[config.mk]
export PLATFORM = asap7
export DESIGN_NAME = riscv_lsu_ctrl
export DESIGN_NICKNAME = d
export VERILOG_FILES = /design/src/rtl/riscv_lsu_ctrl.sv
export SDC_FILE = /design/constraint.sdc
export NUM_CORES = 1
export LEC_CHECK = 0
export BUFFER_PORTS_ARGS = -buffer_cell BUFx4_ASAP7_75t_R
export CAP_MARGIN = 20
export CORE_MARGIN = 2.5
export CORE_UTILIZATION = 56
export CORNER = BC
export CTS_CLUSTER_DIAMETER = 20
export DETAILED_ROUTE_END_ITERATION = 10
export PLACE_DENSITY = 0.95
export SLEW_MARGIN = 20
export SYNTH_ARGS = -nofsm -noshare
export SYNTH_HDL_FRONTEND = slang
export SYNTH_SLANG_ARGS = --single-unit
[constraint.sdc]
# times in ps, capacitances in fF
create_clock -name i_riscv_lsu_clk -period 1490 [get_ports i_riscv_lsu_clk]
set_input_delay 298 -clock i_riscv_lsu_clk [delete_from_list [all_inputs] [get_ports i_riscv_lsu_clk]]
set_output_delay 298 -clock i_riscv_lsu_clk [all_outputs]
set_load 5 [all_outputs]
[src/rtl/riscv_lsu_ctrl.sv]
// Load/store unit control: one memory access at a time, with alignment/legality
// checks, a request/response handshake and an abort timer.
module riscv_lsu_ctrl #(
  parameter int unsigned TIMEOUT_CYC = 255
) (
  input  logic        i_riscv_lsu_clk,
  input  logic        i_riscv_lsu_rst,
  input  logic        i_riscv_lsu_req,
  input  logic        i_riscv_lsu_we,
  input  logic [2:0]  i_riscv_lsu_sel,
  input  logic [63:0] i_riscv_lsu_addr,
  input  logic [63:0] i_riscv_lsu_wdata,
  output logic        o_riscv_lsu_stall,
  output logic        o_riscv_lsu_done,
  output logic [1:0]  o_riscv_lsu_exc,
  output logic        o_riscv_lsu_mem_valid,
  input  logic        i_riscv_lsu_mem_ready,
  output logic        o_riscv_lsu_mem_we,
  output logic [63:0] o_riscv_lsu_mem_addr,
  output logic [63:0] o_riscv_lsu_mem_wdata,
  output logic [7:0]  o_riscv_lsu_mem_strb,
  input  logic        i_riscv_lsu_mem_rvalid,
  input  logic [63:0] i_riscv_lsu_mem_rdata,
  output logic        o_riscv_lsu_ld_valid,
  output logic [63:0] o_riscv_lsu_ld_data,
  output logic [63:0] o_riscv_lsu_ld_addr,
  output logic [2:0]  o_riscv_lsu_ld_sel
);

  localparam logic [7:0] LAST_CNT     = 8'(TIMEOUT_CYC - 1);
  localparam logic [1:0] EXC_NONE     = 2'b00;
  localparam logic [1:0] EXC_MISALIGN = 2'b01;
  localparam logic [1:0] EXC_TIMEOUT  = 2'b10;
  localparam logic [1:0] EXC_ILLEGAL  = 2'b11;

  typedef enum logic [1:0] {IDLE, REQ, WAIT, DONE} state_t;

  state_t     state;
  logic [7:0] cnt;
  logic       illegal;
  logic       misaligned;

  function automatic logic [7:0] byte_strb(input logic [1:0] size, input logic [2:0] bofs);
    logic [7:0] s;
    case (size)
      2'b00:   s = 8'h01 << bofs;
      2'b01:   s = 8'h03 << bofs;
      2'b10:   s = 8'h0F << bofs;
      default: s = 8'hFF;
    endcase
    return s;
  endfunction

  // LDU (111) does not exist on RV64; stores have no zero-extend variant.
  assign illegal = (i_riscv_lsu_sel == 3'b111) | (i_riscv_lsu_we & i_riscv_lsu_sel[2]);

  always_comb begin
    case (i_riscv_lsu_sel[1:0])
      2'b01:   misaligned = i_riscv_lsu_addr[0];
      2'b10:   misaligned = |i_riscv_lsu_addr[1:0];
      2'b11:   misaligned = |i_riscv_lsu_addr[2:0];
      default: misaligned = 1'b0;
    endcase
  end

  assign o_riscv_lsu_stall = ((state == IDLE) & i_riscv_lsu_req) | (state == REQ) | (state == WAIT);

  always_ff @(posedge i_riscv_lsu_clk or posedge i_riscv_lsu_rst) begin
    if (i_riscv_lsu_rst) begin
      state                 <= IDLE;
      cnt                   <= '0;
      o_riscv_lsu_done      <= 1'b0;
      o_riscv_lsu_exc       <= EXC_NONE;
      o_riscv_lsu_mem_valid <= 1'b0;
      o_riscv_lsu_mem_we    <= 1'b0;
      o_riscv_lsu_mem_addr  <= '0;
      o_riscv_lsu_mem_wdata <= '0;
      o_riscv_lsu_mem_strb  <= '0;
      o_riscv_lsu_ld_valid  <= 1'b0;
      o_riscv_lsu_ld_data   <= '0;
      o_riscv_lsu_ld_addr   <= '0;
      o_riscv_lsu_ld_sel    <= '0;
    end else begin
      case (state)
        IDLE: begin
          if (i_riscv_lsu_req) begin
            if (illegal) begin
              state            <= DONE;
              o_riscv_lsu_done <= 1'b1;
              o_riscv_lsu_exc  <= EXC_ILLEGAL;
            end else if (misaligned) begin
              state            <= DONE;
              o_riscv_lsu_done <= 1'b1;
              o_riscv_lsu_exc  <= EXC_MISALIGN;
            end else begin
              state                 <= REQ;
              cnt                   <= '0;
              o_riscv_lsu_exc       <= EXC_NONE;
              o_riscv_lsu_mem_valid <= 1'b1;
              o_riscv_lsu_mem_we    <= i_riscv_lsu_we;
              o_riscv_lsu_mem_addr  <= {i_riscv_lsu_addr[63:3], 3'b000};
              o_riscv_lsu_mem_strb  <= byte_strb(i_riscv_lsu_sel[1:0], i_riscv_lsu_addr[2:0]);
              o_riscv_lsu_mem_wdata <= i_riscv_lsu_wdata << {i_riscv_lsu_addr[2:0], 3'b000};
              o_riscv_lsu_ld_addr   <= i_riscv_lsu_addr;
              o_riscv_lsu_ld_sel    <= i_riscv_lsu_sel;
            end
          end
        end
        // A handshake on the expiry cycle still completes normally.
        REQ: begin
          if (i_riscv_lsu_mem_ready) begin
            o_riscv_lsu_mem_valid <= 1'b0;
            cnt                   <= cnt + 8'd1;
            if (o_riscv_lsu_mem_we) begin
              state            <= DONE;
              o_riscv_lsu_done <= 1'b1;
            end else begin
              state <= WAIT;
            end
          end else if (cnt == LAST_CNT) begin
            state                 <= DONE;
            o_riscv_lsu_mem_valid <= 1'b0;
            o_riscv_lsu_done      <= 1'b1;
            o_riscv_lsu_exc       <= EXC_TIMEOUT;
          end else begin
            cnt <= cnt + 8'd1;
          end
        end
        WAIT: begin
          if (i_riscv_lsu_mem_rvalid) begin
            state                <= DONE;
            o_riscv_lsu_ld_data  <= i_riscv_lsu_mem_rdata;
            o_riscv_lsu_ld_valid <= 1'b1;
            o_riscv_lsu_done     <= 1'b1;
          end else if (cnt == LAST_CNT) begin
            state            <= DONE;
            o_riscv_lsu_done <= 1'b1;
            o_riscv_lsu_exc  <= EXC_TIMEOUT;
          end else begin
            cnt <= cnt + 8'd1;
          end
        end
        DONE: begin
          state                <= IDLE;
          o_riscv_lsu_done     <= 1'b0;
          o_riscv_lsu_ld_valid <= 1'b0;
        end
        default: state <= IDLE;
      endcase
    end
  end

endmodule

[asap7_excerpts/config.mk]
# Some lines of asap7/config.mk
# A value set with ?= is a default, which the design's own settings replace.
export DONT_USE_CELLS          = *x1p*_ASAP7* *xp*_ASAP7*
export DONT_USE_CELLS          += SDF* ICG*
export MIN_ROUTING_LAYER       ?= M2
export MIN_CLK_ROUTING_LAYER   ?= M4
export MAX_ROUTING_LAYER       ?= M7
[asap7_excerpts/tech.lef]
# Some lines of asap7/lef/asap7_tech_1x_201209.lef
LAYER M2
  TYPE ROUTING ;
  DIRECTION HORIZONTAL ;
  WIDTH 0.018 ;
  PITCH 0.045 0.036 ;
END M2
LAYER M3
  TYPE ROUTING ;
  DIRECTION VERTICAL ;
  PITCH 0.036 ;
  WIDTH 0.018 ;
END M3
LAYER M4
  TYPE ROUTING ;
  DIRECTION HORIZONTAL ;
  PITCH 0.048 ;
  WIDTH 0.024 ;
END M4
LAYER M5
  TYPE ROUTING ;
  DIRECTION VERTICAL ;
  PITCH 0.048 ;
  WIDTH 0.024 ;
END M5
LAYER M6
  TYPE ROUTING ;
  DIRECTION HORIZONTAL ;
  PITCH 0.064 ;
  WIDTH 0.032 ;
END M6
LAYER M7
  TYPE ROUTING ;
  DIRECTION VERTICAL ;
  PITCH 0.064 ;
  WIDTH 0.032 ;
  TYPE ROUTING ;
  DIRECTION VERTICAL ;
END M7
# Some lines of asap7/lef/asap7sc7p5t_28_R_1x_220121a.lef
SITE asap7sc7p5t
  CLASS CORE ;
  SIZE 0.054 BY 0.270 ;
END asap7sc7p5t
[asap7_excerpts/setRC.tcl]
# Some lines of asap7/setRC.tcl
# kohm/um and fF/um, for estimates until the routed wires are extracted.
set_layer_rc -layer M2 -resistance 4.62311E-02 -capacitance 1.84542E-01
set_layer_rc -layer M3 -resistance 3.63251E-02 -capacitance 1.53955E-01
set_layer_rc -layer M4 -resistance 2.03083E-02 -capacitance 1.89434E-01
set_layer_rc -layer M5 -resistance 1.93005E-02 -capacitance 1.71593E-01
set_layer_rc -layer M6 -resistance 1.18619E-02 -capacitance 1.76146E-01
set_layer_rc -layer M7 -resistance 1.25311E-02 -capacitance 1.47030E-01
set_wire_rc -signal -resistance 3.23151E-02 -capacitance 1.73323E-01
set_wire_rc -clock -resistance 5.13971E-02 -capacitance 1.44549E-01
[asap7_excerpts/cells.lib]
/* Parts of the Liberty data used for synthesis and timing (excerpt, values as in the source).
   Cells: for some kinds of gate, the type with the most instances after synthesis (run 1). Some
   cells of the worst setup path after synthesis (run 1) are included. Some of that path's arcs have
   their delay table, with only the index points near the path's slews and loads. Units and nominal
   conditions, the same in each file, are given once. Everything else is left out. */
/* asap7/lib/NLDM/asap7sc7p5t_AO_RVT_FF_nldm_211120.lib.gz */
library (asap7sc7p5t_AO_RVT_FF_nldm_211120) {
  delay_model : table_lookup;
  capacitive_load_unit (1,ff);
  leakage_power_unit : "1pW";
  time_unit : "1ps";
  voltage_unit : "1V";
  input_threshold_pct_fall : 50;
  input_threshold_pct_rise : 50;
  nom_temperature : 0;
  nom_voltage : 0.77;
  output_threshold_pct_fall : 50;
  output_threshold_pct_rise : 50;
  slew_lower_threshold_pct_fall : 10;
  slew_lower_threshold_pct_rise : 10;
  slew_upper_threshold_pct_fall : 90;
  slew_upper_threshold_pct_rise : 90;
  operating_conditions (PVT_0P77V_0C) {
    process : 1;
    temperature : 0;
    voltage : 0.77;
  }
  lu_table_template (delay_template_7x7_x1) {
    variable_1 : input_net_transition;
    variable_2 : total_output_net_capacitance;
  }
  cell (AOI21x1_ASAP7_75t_R) {
    area : 0.11664;
    pin (Y) {
      direction : output;
      function : "(!A1 * !B) + (!A2 * !B)";
      timing () {
        related_pin : "A1";
        timing_sense : negative_unate;
        timing_type : combinational;
        cell_fall (delay_template_7x7_x1) {
          index_1 ("10, 20, 40, 80");
          index_2 ("2.88, 5.76, 11.52");
          values ( \
            "12.1756, 17.986, 29.4438", \
            "15.1407, 21.0177, 32.4802", \
            "19.315, 26.7816, 38.7361", \
            "24.4104, 34.1951, 49.7309" \
          );
        }
      }
    }
    pin (A1) {
      direction : input;
      capacitance : 1.23979;
      rise_capacitance : 1.22328;
      fall_capacitance : 1.23979;
    }
    pin (A2) {
      direction : input;
      capacitance : 1.08977;
      rise_capacitance : 1.08884;
      fall_capacitance : 1.08977;
    }
    pin (B) {
      direction : input;
      capacitance : 1.24162;
      rise_capacitance : 1.24162;
      fall_capacitance : 1.23913;
    }
  }
}
/* asap7/lib/NLDM/asap7sc7p5t_INVBUF_RVT_FF_nldm_220122.lib.gz */
library (asap7sc7p5t_INVBUF_RVT_FF_nldm_211120) {
  lu_table_template (delay_template_7x7_x1) {
    variable_1 : input_net_transition;
    variable_2 : total_output_net_capacitance;
  }
  cell (INVx1_ASAP7_75t_R) {
    area : 0.04374;
    leakage_power () {
      value : 32.6162;
    }
    pin (Y) {
      direction : output;
      function : "!A";
      timing () {
        related_pin : "A";
        timing_sense : negative_unate;
        timing_type : combinational;
        cell_rise (delay_template_7x7_x1) {
          index_1 ("5, 10");
          index_2 ("2.88, 5.76, 11.52");
          values ( \
            "10.9386, 18.4988, 33.611", \
            "12.5882, 20.1878, 35.2695" \
          );
        }
      }
    }
    pin (A) {
      direction : input;
      capacitance : 0.683716;
      rise_capacitance : 0.683678;
      fall_capacitance : 0.683716;
    }
  }
}
/* asap7/lib/NLDM/asap7sc7p5t_OA_RVT_FF_nldm_211120.lib.gz */
library (asap7sc7p5t_OA_RVT_FF_nldm_211120) {
  cell (OA21x2_ASAP7_75t_R) {
    area : 0.10206;
    leakage_power () {
      value : 118.393;
    }
    pin (Y) {
      direction : output;
      function : "(A1 * B) + (A2 * B)";
    }
    pin (A1) {
      direction : input;
      capacitance : 0.618357;
      rise_capacitance : 0.61012;
      fall_capacitance : 0.618357;
    }
    pin (A2) {
      direction : input;
      capacitance : 0.64849;
      rise_capacitance : 0.64849;
      fall_capacitance : 0.648421;
    }
    pin (B) {
      direction : input;
      capacitance : 0.636321;
      rise_capacitance : 0.636321;
      fall_capacitance : 0.629252;
    }
  }
}
/* asap7/lib/NLDM/asap7sc7p5t_SEQ_RVT_FF_nldm_220123.lib */
library (asap7sc7p5t_SEQ_RVT_FF_nldm_220123) {
  cell (DFFASRHQNx1_ASAP7_75t_R) {
    area : 0.37908;
    leakage_power () {
      value : 190.671;
    }
    pin (QN) {
      direction : output;
      function : "IQN";
    }
    pin (CLK) {
      direction : input;
      capacitance : 0.503152;
      rise_capacitance : 0.503152;
      fall_capacitance : 0.502958;
    }
    pin (D) {
      direction : input;
      capacitance : 0.623429;
      rise_capacitance : 0.623429;
      fall_capacitance : 0.620511;
    }
    pin (RESETN) {
      direction : input;
      capacitance : 0.802909;
      rise_capacitance : 0.802909;
      fall_capacitance : 0.800303;
    }
    pin (SETN) {
      direction : input;
      capacitance : 1.16446;
      rise_capacitance : 1.16211;
      fall_capacitance : 1.16446;
    }
    ff (IQN,IQNN) {
      clear : "!SETN";
      clocked_on : "CLK";
      next_state : "!D";
      preset : "!RESETN";
    }
  }
}
# Word-level counts from Yosys, hierarchy flattened
# Index checks and enable logic that the tools add are counted.
# totals
latchBits,0
reg_bits,280
memories,0
elab_cells,96
mem_bits_ro,0
in_bits,201
ramBits,0
# op_classes
eq_ne,17
reduce_logical,14
mux,40
shifts,4
n_addsub,1
order_cmp,0
bitwise,7
div,0
n_mul,0
# ops
cell,n
64-bit by 6-bit left shift with 64-bit output,1
8-bit two-way mux,6
8-bit one-hot mux with 3 select lines,2
2-bit two-way mux,11
1-bit two-way mux,15
2-bit != test (second input constant),6
5-bit AND reduction,2
8-bit by 1-bit adder with 8-bit output (second input constant),1
2-bit equality test (second input constant),4
8-bit equality test (second input constant),1
2-bit one-hot mux with 4 select lines,1
4-bit AND reduction,2
1-bit by 3-bit left shift with 8-bit output (first input constant),1
2-bit by 3-bit left shift with 8-bit output (first input constant),1
4-bit by 3-bit left shift with 8-bit output (first input constant),1
3-bit != test (second input constant),2
2-bit one-hot mux with 3 select lines,1
2-bit by 1-bit equality test with 1-bit output (second input constant),2
2-bit zero test,2
1-bit one-hot mux with 2 select lines,2
1-bit one-hot mux with 4 select lines,1
2-bit AND reduction,2
2-bit nonzero test,2
3-bit equality test (second input constant),1
other kinds (9),13

# Logic depth before layout (Yosys ltp)
# Gate-level depths: netlist (run 1).
# depth
word_depth,6
depth_mapped,9
depth_no_buf,5

# Worst setup path after synthesis (run 1)
# No wires, ideal clock.
# synth_timing
path_kind,input-to-output
start,input i_riscv_lsu_req
end,output o_riscv_lsu_stall
path_stages,2
n_path_buf,0
arrival_ps,329.6
slack_ps,862.4
path_cell_list,INVx1 > AOI21x1
# synth_via
elab_chain_cells,3
# synth_lines
element,line_no,rtl
"start, declared",8,"input logic i_riscv_lsu_req,"
1-bit bitwise AND,66,assign o_riscv_lsu_stall = ((state == IDLE) & i_riscv_lsu_req) | (state == REQ) | (state == WAIT);
1-bit bitwise OR (2 in a row),66,
"end, declared",13,"output logic o_riscv_lsu_stall,"
# No other way between the ends.

# Final worst setup path (run 1)
# Same ends and word-level chain as after synthesis.

# Cells and area after synthesis (run 1), for the excerpt's cell types
# synth_cell_usage
cell_type,n,total_area_um2
INVx1,255,11.154
DFFASRHQNx1,219,83.019
OA21x2,164,16.738
AOI21x1,30,3.499
types not in the excerpt (28),683,63.744
total,1351,178.153

# Cell delays on the worst setup path before layout (run 1)
# No wires, ideal clock.
# synth_path_start
path_kind,input-to-output
port_arrival_ps,298.0
# synth_path_arcs
cell_type,pins,edges,in_slew_ps,fanout,load_fF,arc_delay_ps,out_arrival_ps
INVx1,A -> Y,fall -> rise,0.0,5,3.66,11.3,309.3
AOI21x1,A1 -> Y,rise -> fall,22.8,1,5.00,20.2,329.6
# synth_path_end
arrival_ps,329.6
t_required_ps,1192.0
slack_ps,862.4

==> impl_results.md, run 1 <==
- Reg-to-Reg Start: state[0]$_DFFE_PP0P_
- Register area share after synthesis: 0.4660
- Rows: 65
- TritonCTS clock tree: done
- Worst path slowest cell: BUFx4
- GRT overflow: 0
- Hold Path Cell Cnt: 1
- Post-Syn Instances: 1351
- Postcts setup bufs: 0
- Top cell by count, worst path: BUFx4
- First-pass GRT wire length: between 8 and 9 mm
- Clock skew: between 3 and 4 ps
- Unrepaired setup endpoints after global routing: no
- Ranking of synthesized cells by area: DFFASRHQNx1, OA21x2, AO21x1, INVx1, BUFx2
- Routability Congestion: between 0.6 and 0.7
- Fmax: around 1.5 GHz
- DRC: 0
- Hold Crit Class: register to register
- # diodes: 0
- Unique masters post-synth: 32
- Core area: between 300 and 400 sq um
- Final setup violation count: 0
- Commonest non-fill, non-tap cell in the layout: BUFx4
- Most frequent cells in the layout: BUFx4, INVx1, DFFASRHQNx1, TIEHIx1, OA21x2
- Slew headroom: 0.1695
- Drt via density: 7.378
- Req. time, crit path: around 1200 ps
- Setup CP Type: primary input to output pin
- Ys async rst share: 1.000
- Seq cells post-synth: 219
- Fraction of layout cells with a size suffix above 1: 0.4463
- Final hold vios: 0
- Status: finished, final reports clean
- Die W: ~23 microns
- R2R depth: 6
- Avg Cell Area, Syn: 0.1319 sq um
- Worst path max stage delay: between 20 and 25 ps
- Worst-path cell chain: BUFx4 -> INVx1 -> AOI21x1 -> BUFx4
- Final nets: 2118
- WHS: just under 40 ps
- Sink Count: 219
- Top_reg_cell synth: DFFASRHQNx1
- I/O pin count: 475
- Number of iterations in the first detailed-routing pass: 4
- Area leader, netlist: DFFASRHQNx1
- CTS root buf: BUFx4
- R2R Setup Slk: between 1000 and 1500 ps
- DR vias: roughly 15000
- Arrival time of the worst setup path: 369 ps
- Global Route Usage Sum: 0.1322
- CP Capture Type: output pin
- Clock Path Buffers: 3
- Worst-Margin Slew: 265.8 ps
- Initial drt markers: 431
- Wire length per cell: 2.920 microns
- Tcrit/Tclk final: 0.4473
- Max cap viols: 0
- Post-route ant nets: 0
- FF-to-FF End: cnt[2]$_DFFE_PP0P_
- DRT M2 WL: 1.625 mm
- Synth warnings: 1
- Setup tns final: 0 ps
- Worst hold path endpoint: o_riscv_lsu_mem_wdata[22]$_DFFE_PP0P_
- Setup WS post-layout: 823.5 ps
- Number of H-tree levels: 1
- Critical path's top delay family: buffers and inverters
- Crit path time final: 666.5 ps
- CP Buf/Inv Count: 3
- Worst hold start: o_riscv_lsu_mem_wdata[22]$_DFFE_PP0P_
- # hold bufs at CTS: 0
- Vias in the first global route: 13240
- M4 wire len: 1.338 mm
- Synth top area share: 0.4660
- Worst slack, placed: 824.0 ps
- Final Slew Violations: 0
- Synthesized area: about 180 sq um
- Area grow syn2layout: 31.75%
- Crit Path Max Fanout: 5
- Clock Latency Late Sink: 72 ps
- Die area: 521.5 sq um
- Initial core utilization: 0.5714
- Final wirelength: ~6.0 mm
- Crit start category: primary input
- Leak: 125.6 nW
- CTS Buf Count: 25
- Largest net degree at the start of global routing: 130
- Maximum VDD drop: roughly 1.8 mV
- I/O Buffers: about 470
- Power Density: 6350 nW/um^2
- Die height: 22.84 microns
- CTS resizes: 0
- Hpwl dp: roughly 4.7 mm
- M3 routed WL: 2.738 mm
- Clock transition at the registers of the reported paths: 13 ps
-- through the flow --
| step | util | instance area (sq um) | cells | total power (W) |
|---|---|---|---|---|
| 4_1_cts | 0.7518 | 234.4 | 2058 | 0.001493 |
| 3_3_place_gp | 0.7320 | 228.2 | 2018 | 0.001309 |
| 6_report | 0.7528 | 234.7 | 2059 | 0.001490 |
| 3_5_place_dp | 0.7330 | 228.6 | 2019 | 0.001321 |
| 5_1_grt | 0.7528 | 234.7 | 2059 | 0.001529 |
| 2_1_floorplan | - | 187.8 | 1571 | 0.001032 |
-- synth_stat cells, drive strengths merged (4+ instances only) --
cell type  number
OA21          164
AND2           43
OR4             4
AO221           9
OR2            67
INV           255
AO21          136
AOI22          20
AND3           23
BUF           160
NAND2          63
DFFASRHQN     219
AOI21          30
OR3            40
AO211           4
AO222           4
OA211          57
AO22            4
OAI21          31
NOR2            6
-- how the worst max path moves through the flow --
stage | slack [ps] | start | depth (start not counted) | endpoint
4_1_cts | 824 | i_riscv_lsu_req | 4 | o_riscv_lsu_stall
6_report | 823 | i_riscv_lsu_req | 4 | o_riscv_lsu_stall
5_1_grt | 821 | i_riscv_lsu_req | 4 | o_riscv_lsu_stall
3_5_place_dp | 824 | i_riscv_lsu_req | 4 | o_riscv_lsu_stall
2_1_floorplan | 777 | i_riscv_lsu_rst | 1 | cnt[0]$_DFFE_PP0P_
3_3_place_gp | 824 | i_riscv_lsu_req | 4 | o_riscv_lsu_stall
-- state kept, by name, summed over array words and instances (netlist names) --
signal,flops
o_riscv_lsu_ld_addr,64
o_riscv_lsu_ld_data,64
o_riscv_lsu_mem_wdata,64
cnt,8
o_riscv_lsu_mem_strb,8
o_riscv_lsu_ld_sel,3
o_riscv_lsu_exc,2
state,2
o_riscv_lsu_done,1
o_riscv_lsu_ld_valid,1
o_riscv_lsu_mem_valid,1
o_riscv_lsu_mem_we,1
-- cells by family after synthesis --
logic type,synth area share
other,0.0004910
AO/OA/AOI/OAI,0.2773
AND/OR/NAND/NOR,0.1247
flip-flops,0.4660
XOR/XNOR,0.0009002
buffers and inverters,0.1306
-- per-layer routing --
| layer | up-vias | track usage |
|---|---|---|
| M7 | - | 0 |
| M6 | 0 | 0 |
| M5 | 2 | 0.03693 |
| M4 | 300 | 0.1083 |
| M3 | 1654 | 0.2564 |
| M2 | 8014 | 0.2493 |
| M1 | 5221 | - |
-- power breakdown --
part | total (W) | switching, W | internal (W) | leakage [nW]
combinational | 0.000884 | 0.000486 | 0.000398 | 94.6
clock | 0.000173 | 0.0000766 | 0.0000967 | 4.93
sequential | 0.000433 | 0.0000529 | 0.000380 | 26.1
-- layout make-up --
cell class              instances  area (sq um)
fillers                      1434         77.07
clock inverters                 2        0.1458
multi-input cells             715         71.94
tie cells                     222         9.710
clock buffers                  37         5.701
repair buffers                479         49.24
well taps                     130         3.791
flip-flops and latches        219         83.02
inverters                     255         11.18
Power figures use the tool's default switching activity.
==> run 2, diff against run 1 <==
- CORE_UTILIZATION: 56 -> 52
- PLACE_DENSITY: 0.95 -> 0.9
- clock period: 1490 -> 680 ps (I/O delays scaled with it)
==> impl_results.md, run 2 (same netlist as run 1, synthesis figures left out) <==
- Status: finished, final reports clean
- Die W: 23.51 microns (+2.9%)
- M3 routed WL: 2.662 mm (-2.8%)
- Setup tns final: 0 ps (unchanged)
- Final hold vios: 0 (unchanged)
- CTS root buf: BUFx4
- Slew headroom: 0.2731 (+0.1036)
- Post-route ant nets: 0 (unchanged)
- TritonCTS clock tree: done
- Initial core utilization: 0.5333 (-0.03813)
- Hold Crit Class: register to register
- Clock transition at the registers of the reported paths: 12 ps (about the same)
- Core area: 334.1 sq um (+7.1%)
- Postcts setup bufs: 0 (unchanged)
- Leak: 127.6 nW (+1.6%)
- DR vias: 14870 (-2.1%)
- Maximum VDD drop: 3.469 mV (+90%)
- Global Route Usage Sum: 0.1231 (-0.009113)
- Largest regs: o_riscv_lsu_ld_addr x64, o_riscv_lsu_ld_data x64, o_riscv_lsu_mem_wdata x64
- Final setup violation count: 0 (unchanged)
- Hold Path Cell Cnt: 1 (unchanged)
- Fmax: roughly 2.6 GHz
- I/O pin count: 475 (unchanged)
- Most frequent cells in the layout: BUFx4, INVx1, DFFASRHQNx1, TIEHIx1, OA21x2
- Sink Count: 219 (unchanged)
- DRC: 0 (unchanged)
- # hold bufs at CTS: 0 (unchanged)
- R2R depth: 4 (-2)
- # diodes: 0 (unchanged)
- Drt via density: 7.191 (-2.5%)
- Initial drt markers: 510 (+18%)
- Fraction of layout cells with a size suffix above 1: 0.4478 (+0.001431)
- First-pass GRT wire length: 8.502 mm (-1.3%)
- CTS resizes: 0 (unchanged)
- Final Slew Violations: 0 (unchanged)
- Clock skew: 5.171 ps (+1.564 ps)
- Unrepaired setup endpoints after global routing: no
- Crit path time final: 391.8 ps
- Worst Setup SP: i_riscv_lsu_addr[0]
- Clock Path Buffers: 3 (unchanged)
- Die area: 552.7 sq um (+6.0%)
- Max cap viols: 0 (unchanged)
- FILL cells: 1634 (+14%)
- Setup WS post-layout: 288.2 ps (-535.3 ps)
- Crit path to: o_riscv_lsu_mem_wdata[62]$_DFFE_PP0P_
- Setup CP Type: primary input to register
- Vias in the first global route: 13100 (-1.1%)
- Area grow syn2layout: 32.62%
- Utilization after layout: 0.7072 (-0.04561)
- DRT M2 WL: 1.630 mm (+0.31%)
- Arrival time of the worst setup path: 447 ps (+78 ps)
- Hpwl dp: 4.685 mm (-0.40%)
- Req. time, crit path: 735 ps (-457 ps)
- Worst slack, placed: 231.6 ps (-592.4 ps)
- Largest net degree at the start of global routing: 125 (-3.8%)
- Number of iterations in the first detailed-routing pass: 4 (unchanged)
- Rows: 67 (+3.1%)
- Die height: 23.51 microns (+2.9%)
- Tcrit/Tclk final: 0.5762
- Reg-to-Reg Start: state[0]$_DFFE_PP0P_
- R2R Setup Slk: 356 ps (-788 ps)
- CP Capture Type: register
- Crit start category: primary input
- M4 wire len: 1.368 mm (+2.2%)
- CTS Buf Count: 25 (unchanged)
- I/O Buffers: 471 (unchanged)
- Power Density: 13950 nW/um^2 (+120%)
- Crit Path Max Fanout: 89 (+84)
- FF-to-FF End: o_riscv_lsu_ld_data[36]$_DFFE_PP0P_
- Worst-Margin Slew: 232.6 ps (-33.16 ps)
- Final nets: 2120 (+0.094%)
- Commonest non-fill, non-tap cell in the layout: BUFx4
- Wire length per cell: 2.884 microns (-1.2%)
- Clock Latency Late Sink: 72 ps (about the same)
- Routability Congestion: 0.6069 (+1.0%)
- GRT overflow: 0 (unchanged)
- Final wirelength: 5.964 mm (-0.80%)
- Number of H-tree levels: 1 (unchanged)
run 2: cell count changes in the layout (fill, tap and decap cells not counted):
| cell | previous run | this run |
|---|---|---|
| BUFx16f | 2 | 3 |
| BUFx2 | 6 | 4 |
| BUFx3 | 6 | 4 |
| BUFx6f | 0 | 3 |
| BUFx8 | 27 | 33 |
| INVx3 | 3 | 1 |
| INVx4 | 0 | 1 |
run 2: worst min path at each step:
| stage | slack, ps | from | end |
|---|---|---|---|
| final | 39 | o_riscv_lsu_mem_wdata[31]$_DFFE_PP0P_ | o_riscv_lsu_mem_wdata[31]$_DFFE_PP0P_ |
| after global routing | 39 | o_riscv_lsu_mem_wdata[31]$_DFFE_PP0P_ | o_riscv_lsu_mem_wdata[31]$_DFFE_PP0P_ |
| after CTS | 39 | o_riscv_lsu_mem_wdata[21]$_DFFE_PP0P_ | o_riscv_lsu_mem_wdata[21]$_DFFE_PP0P_ |
| after detailed placement | 38 | o_riscv_lsu_mem_wdata[17]$_DFFE_PP0P_ | o_riscv_lsu_mem_wdata[17]$_DFFE_PP0P_ |
| after global placement | 38 | o_riscv_lsu_mem_wdata[29]$_DFFE_PP0P_ | o_riscv_lsu_mem_wdata[29]$_DFFE_PP0P_ |
| after floorplan | 37 | o_riscv_lsu_mem_wdata[25]$_DFFE_PP0P_ | o_riscv_lsu_mem_wdata[25]$_DFFE_PP0P_ |
run 2: where the power goes:
part           internal, W  leakage (nW)  switching, W
sequential        0.000833          26.1      0.000112
combinational     0.000872          95.8       0.00106
clock             0.000247          5.72      0.000173
run 2: area by class of cell:
type | count | area, sq um | area share
Tie cell | 222 | 9.710 | 0.04110
Tap cell | 134 | 3.907 | 0.01654
Clock inverter | 1 | 0.08748 | 0.0003703
Inverter | 255 | 11.18 | 0.04733
Timing Repair Buffer | 481 | 49.82 | 0.2109
Multi-Input combinational cell | 715 | 71.94 | 0.3045
Sequential cell | 219 | 83.02 | 0.3514
Clock buffer | 41 | 6.605 | 0.02795
run 2: metal layers:
metal / share of wire / track usage
M4: 0.23 / 0.1098
M2: 0.27 / 0.2338
M6: 0 / 0
M5: 0.051 / 0.03429
M3: 0.45 / 0.2312
M7: 0 / 0
run 2: worst max-delay path, stage by stage:
cell,delay [ps]
BUFx4,47
INVx1,83
BUFx6f,44
OA211x2,40
OR3x1,20
OA211x2,27
AOI21x1,10
run 2: through the flow:
stage	hold WS, ps	std cells	total power [W]	area (sq um)
4_1_cts	38.50	2065	0.003306	235.3
2_1_floorplan	36.88	1571	0.002262	187.8
5_1_grt	39.28	2068	0.003389	236.3
3_5_place_dp	38.20	2023	0.002892	228.6
3_3_place_gp	38.03	2023	0.002869	228.6
6_report	38.54	2068	0.003295	236.3
==> run 3, diff against run 2 <==
- ABC_AREA: unset -> 1
- CORE_UTILIZATION: 52 -> 48
- PLACE_DENSITY: 0.9 -> 0.87
- clock period: 680 -> 310 ps (I/O delays scaled with it)
==> impl_results.md, run 3 <==
- Status: finished, final reports clean
- Power share of the clock group: 0.129 (+0.002)
- Avg Cell Area, Syn: 0.1310 sq um (-0.65%)
- TritonCTS clock tree: done
- Ranking of synthesized cells by area: DFFASRHQNx1, OAI21x1, NAND2x1, INVx1, NOR2x1
- Most frequent cell after synthesis: OAI21x1
- CTS root buf: BUFx4
- Top_reg_cell synth: DFFASRHQNx1
- Sw frac: 0.4381 (+0.03050)
- Initial drt markers: 311 (-39%)
- Rows: 72 (+7.5%)
- Multi-input gate area: 84.23 sq um (+17%)
- FILL cells: 1890 (+16%)
- Flop pwr share: 0.304 (+0.017)
- Power consumption: 0.007102 W (+120%)
- Die height: 24.80 microns (+5.5%)
- Seq cells post-synth: 219 (unchanged)
- CP Capture Type: output pin
- Synthesized area: 188.3 sq um (+5.7%)
- Synth top cells by count: OAI21x1, INVx1, DFFASRHQNx1
- Crit Path Max Fanout: 6 (-93%)
- Worst slack, placed: 21.98 ps (-209.6 ps)
- Register area share after synthesis: 0.4410 (-0.02501)
- Ys async rst share: 1.000 (unchanged)
- Hpwl dp: 5.101 mm (+8.9%)
- Arrival time of the worst setup path: 239 ps (-208 ps)
- Synth top area share: 0.4410 (-0.02501)
- Initial core utilization: 0.4900 (-0.04327)
- Crit path time final: between 300 and 400 ps
- Synth warnings: 1 (unchanged)
- Unique masters post-synth: 25 (-22%)
- M4 wire len: 1.294 mm (-5.4%)
- CTS Buf Count: 26 (+4.0%)
- Final nets: 2247 (+6.0%)
- Largest regs: o_riscv_lsu_ld_addr x64, o_riscv_lsu_ld_data x64, o_riscv_lsu_mem_wdata x64
- Setup CP Type: register to output pin
- Maximum VDD drop: 9.956 mV (+190%)
- Compound-gate portion of the synthesized area: 0.2442 (-0.03308)
- NetSw: 0.003112 W (+130%)
- First-pass GRT wire length: 8.765 mm (+3.1%)
- Sink Count: 219 (unchanged)
- Fraction of layout cells with a size suffix above 1: 0.3266 (-0.1212)
- Power Density: 28350 nW/um^2 (+100%)
- Core area: 384.2 sq um (+15%)
- Drt via density: 6.837 (-4.9%)
- DR vias: 15100 (+1.5%)
- Die W: 24.80 microns (+5.5%)
- Hold Crit Class: primary input to register
- I/O Buffers: 471 (unchanged)
- Die area: 615.2 sq um (+11%)
- Most frequent cells in the layout: BUFx4, OAI21x1, INVx1
- Logic pwr share: 0.567 (-0.019)
- Clock transition at the registers of the reported paths: 12 ps (about the same)
- Simple-Gate Fraction of Synth Area: 0.2023 (+0.07757)
- Clock skew: 3.767 ps (-1.404 ps)
- Leak: 128.2 nW (+0.43%)
- Post-route ant nets: 0 (unchanged)
- Largest family of logic cells by synthesized area: compound AO/OA/AOI/OAI gates
- GRT overflow: 0 (unchanged)
- DRC: 0 (unchanged)
- Largest net degree at the start of global routing: 131 (+4.8%)
- Post-Syn Instances: 1437 (+6.4%)
- Fmax: 3.326 GHz
- Commonest non-fill, non-tap cell in the layout: BUFx4
- I/O pin count: 475 (unchanged)
- M3 routed WL: 2.773 mm (+4.2%)
- Number of H-tree levels: 1 (unchanged)
- Int Power: 0.003990 W (+100%)
- Final wirelength: 6.142 mm (+3.0%)
- Area taken by flip-flops and latches: 83.02 sq um (unchanged)
- Final Slew Violations: 0 (unchanged)
- Crit start category: register
- Global Route Usage Sum: 0.1154 (-0.007658)
- Wire length per cell: 2.782 microns (-3.5%)
- Area grow syn2layout: 33.05%
- Area leader, netlist: DFFASRHQNx1
- Vias in the first global route: 13460 (+2.7%)
- Slew headroom: 0.09221 (-0.1809)
- # diodes: 0 (unchanged)
- Setup WS post-layout: 9.300 ps (-278.9 ps)
- Routability Congestion: 0.5944 (-2.1%)
- DRT M2 WL: 1.773 mm (+8.8%)
- Setup tns final: 0 ps (unchanged)
- Worst-Margin Slew: 290.5 ps (+57.88 ps)
- Req. time, crit path: 248 ps (-487 ps)
- XOR/XNOR Fraction of Synth Area: 0 (-0.0009002)
- Clock Latency Late Sink: 73 ps (about the same)
- Tcrit/Tclk final: 0.9700
- Final hold vios: 0 (unchanged)
- Clock Path Buffers: 3 (unchanged)
- Post-synthesis adder-cell area fraction: 0 (unchanged)
- Number of iterations in the first detailed-routing pass: 4 (unchanged)
- Final setup violation count: 0 (unchanged)
- Max cap viols: 0 (unchanged)
==> run 3: path summary, 6_finish.rpt <==
path	startpoint	to	slack, ps	cells after the start
setup / recovery	state[1]$_DFFE_PP0P_	o_riscv_lsu_stall	9	5
hold / removal	i_riscv_lsu_mem_rdata[39]	o_riscv_lsu_ld_data[39]$_DFFE_PP0P_	6	2
setup reg to reg	state[1]$_DFFE_PP0P_	o_riscv_lsu_ld_data[44]$_DFFE_PP0P_	40	5
hold reg to reg	o_riscv_lsu_ld_addr[38]$_DFFE_PP0P_	o_riscv_lsu_ld_addr[38]$_DFFE_PP0P_	38	1
max in group asynchronous	i_riscv_lsu_rst	o_riscv_lsu_mem_wdata[32]$_DFFE_PP0P_	208	4
min in group asynchronous	i_riscv_lsu_rst	o_riscv_lsu_ld_data[9]$_DFFE_PP0P_	12	3
==> run 3: layer usage <==
layer  share of wire  global-route usage
M7                 0                   0
M2              0.29              0.2241
M5             0.048             0.02938
M6           0.00098            0.001082
M3              0.45              0.2243
M4              0.21             0.09032
==> run 3: cell type report <==
class,instances,area share
Timing Repair Buffer,500,0.2069
Sequential cell,219,0.3315
Tie cell,222,0.03877
Tap cell,144,0.01676
Inverter,245,0.04302
Multi-Input combinational cell,832,0.3363
Clock inverter,2,0.0005821
Clock buffer,44,0.02625
==> run 3: power groups by stage <==
stage | registers [W] | clock network [W] | logic [W]
after floorplan | 0.00213 | 0 | 0.00262
after global placement | 0.00217 | 0 | 0.00398
after detailed placement | 0.00218 | 0 | 0.00402
after CTS | 0.00216 | 0.000919 | 0.00404
after global routing | 0.00219 | 0.000952 | 0.00418
final | 0.00216 | 0.000913 | 0.00403
==> run 3: cells by family after synthesis <==
family | after synthesis
other | 2
and+or+nand+nor | 412
buffers and inverters | 384
AOI/OAI and AO/OA | 420
DFF | 219
==> run 3: worst max-delay path, cell delays in order (launching register included) <==
cell and delay, ps:
DFFASRHQNx1 57, INVx2 17, NOR2x1 23, NOR2x2 22, NAND2x2 19, BUFx4 26
==> run 3: stage by stage <==
| step | util | instances | cell area (sq um) | hold WS (ps) |
|---|---|---|---|---|
| 4_1_cts | 0.6510 | 2204 | 250.1 | 2.891 |
| 5_1_grt | 0.6519 | 2208 | 250.5 | 0.6468 |
| 3_3_place_gp | 0.6332 | 2157 | 243.3 | 37.80 |
| 3_5_place_dp | 0.6332 | 2157 | 243.3 | 38.05 |
| 2_1_floorplan | - | 1657 | 197.9 | 36.93 |
| 6_report | 0.6519 | 2208 | 250.5 | 6.076 |
==> run 3: timing repair <==
item,4_1_cts,5_1_grt
pin swaps,0,1
hold buffers,1,0
setup buffers,0,4
endpoints found under the hold margin,8,0
setup endpoints to repair,1,1
gates resized for setup,1,0
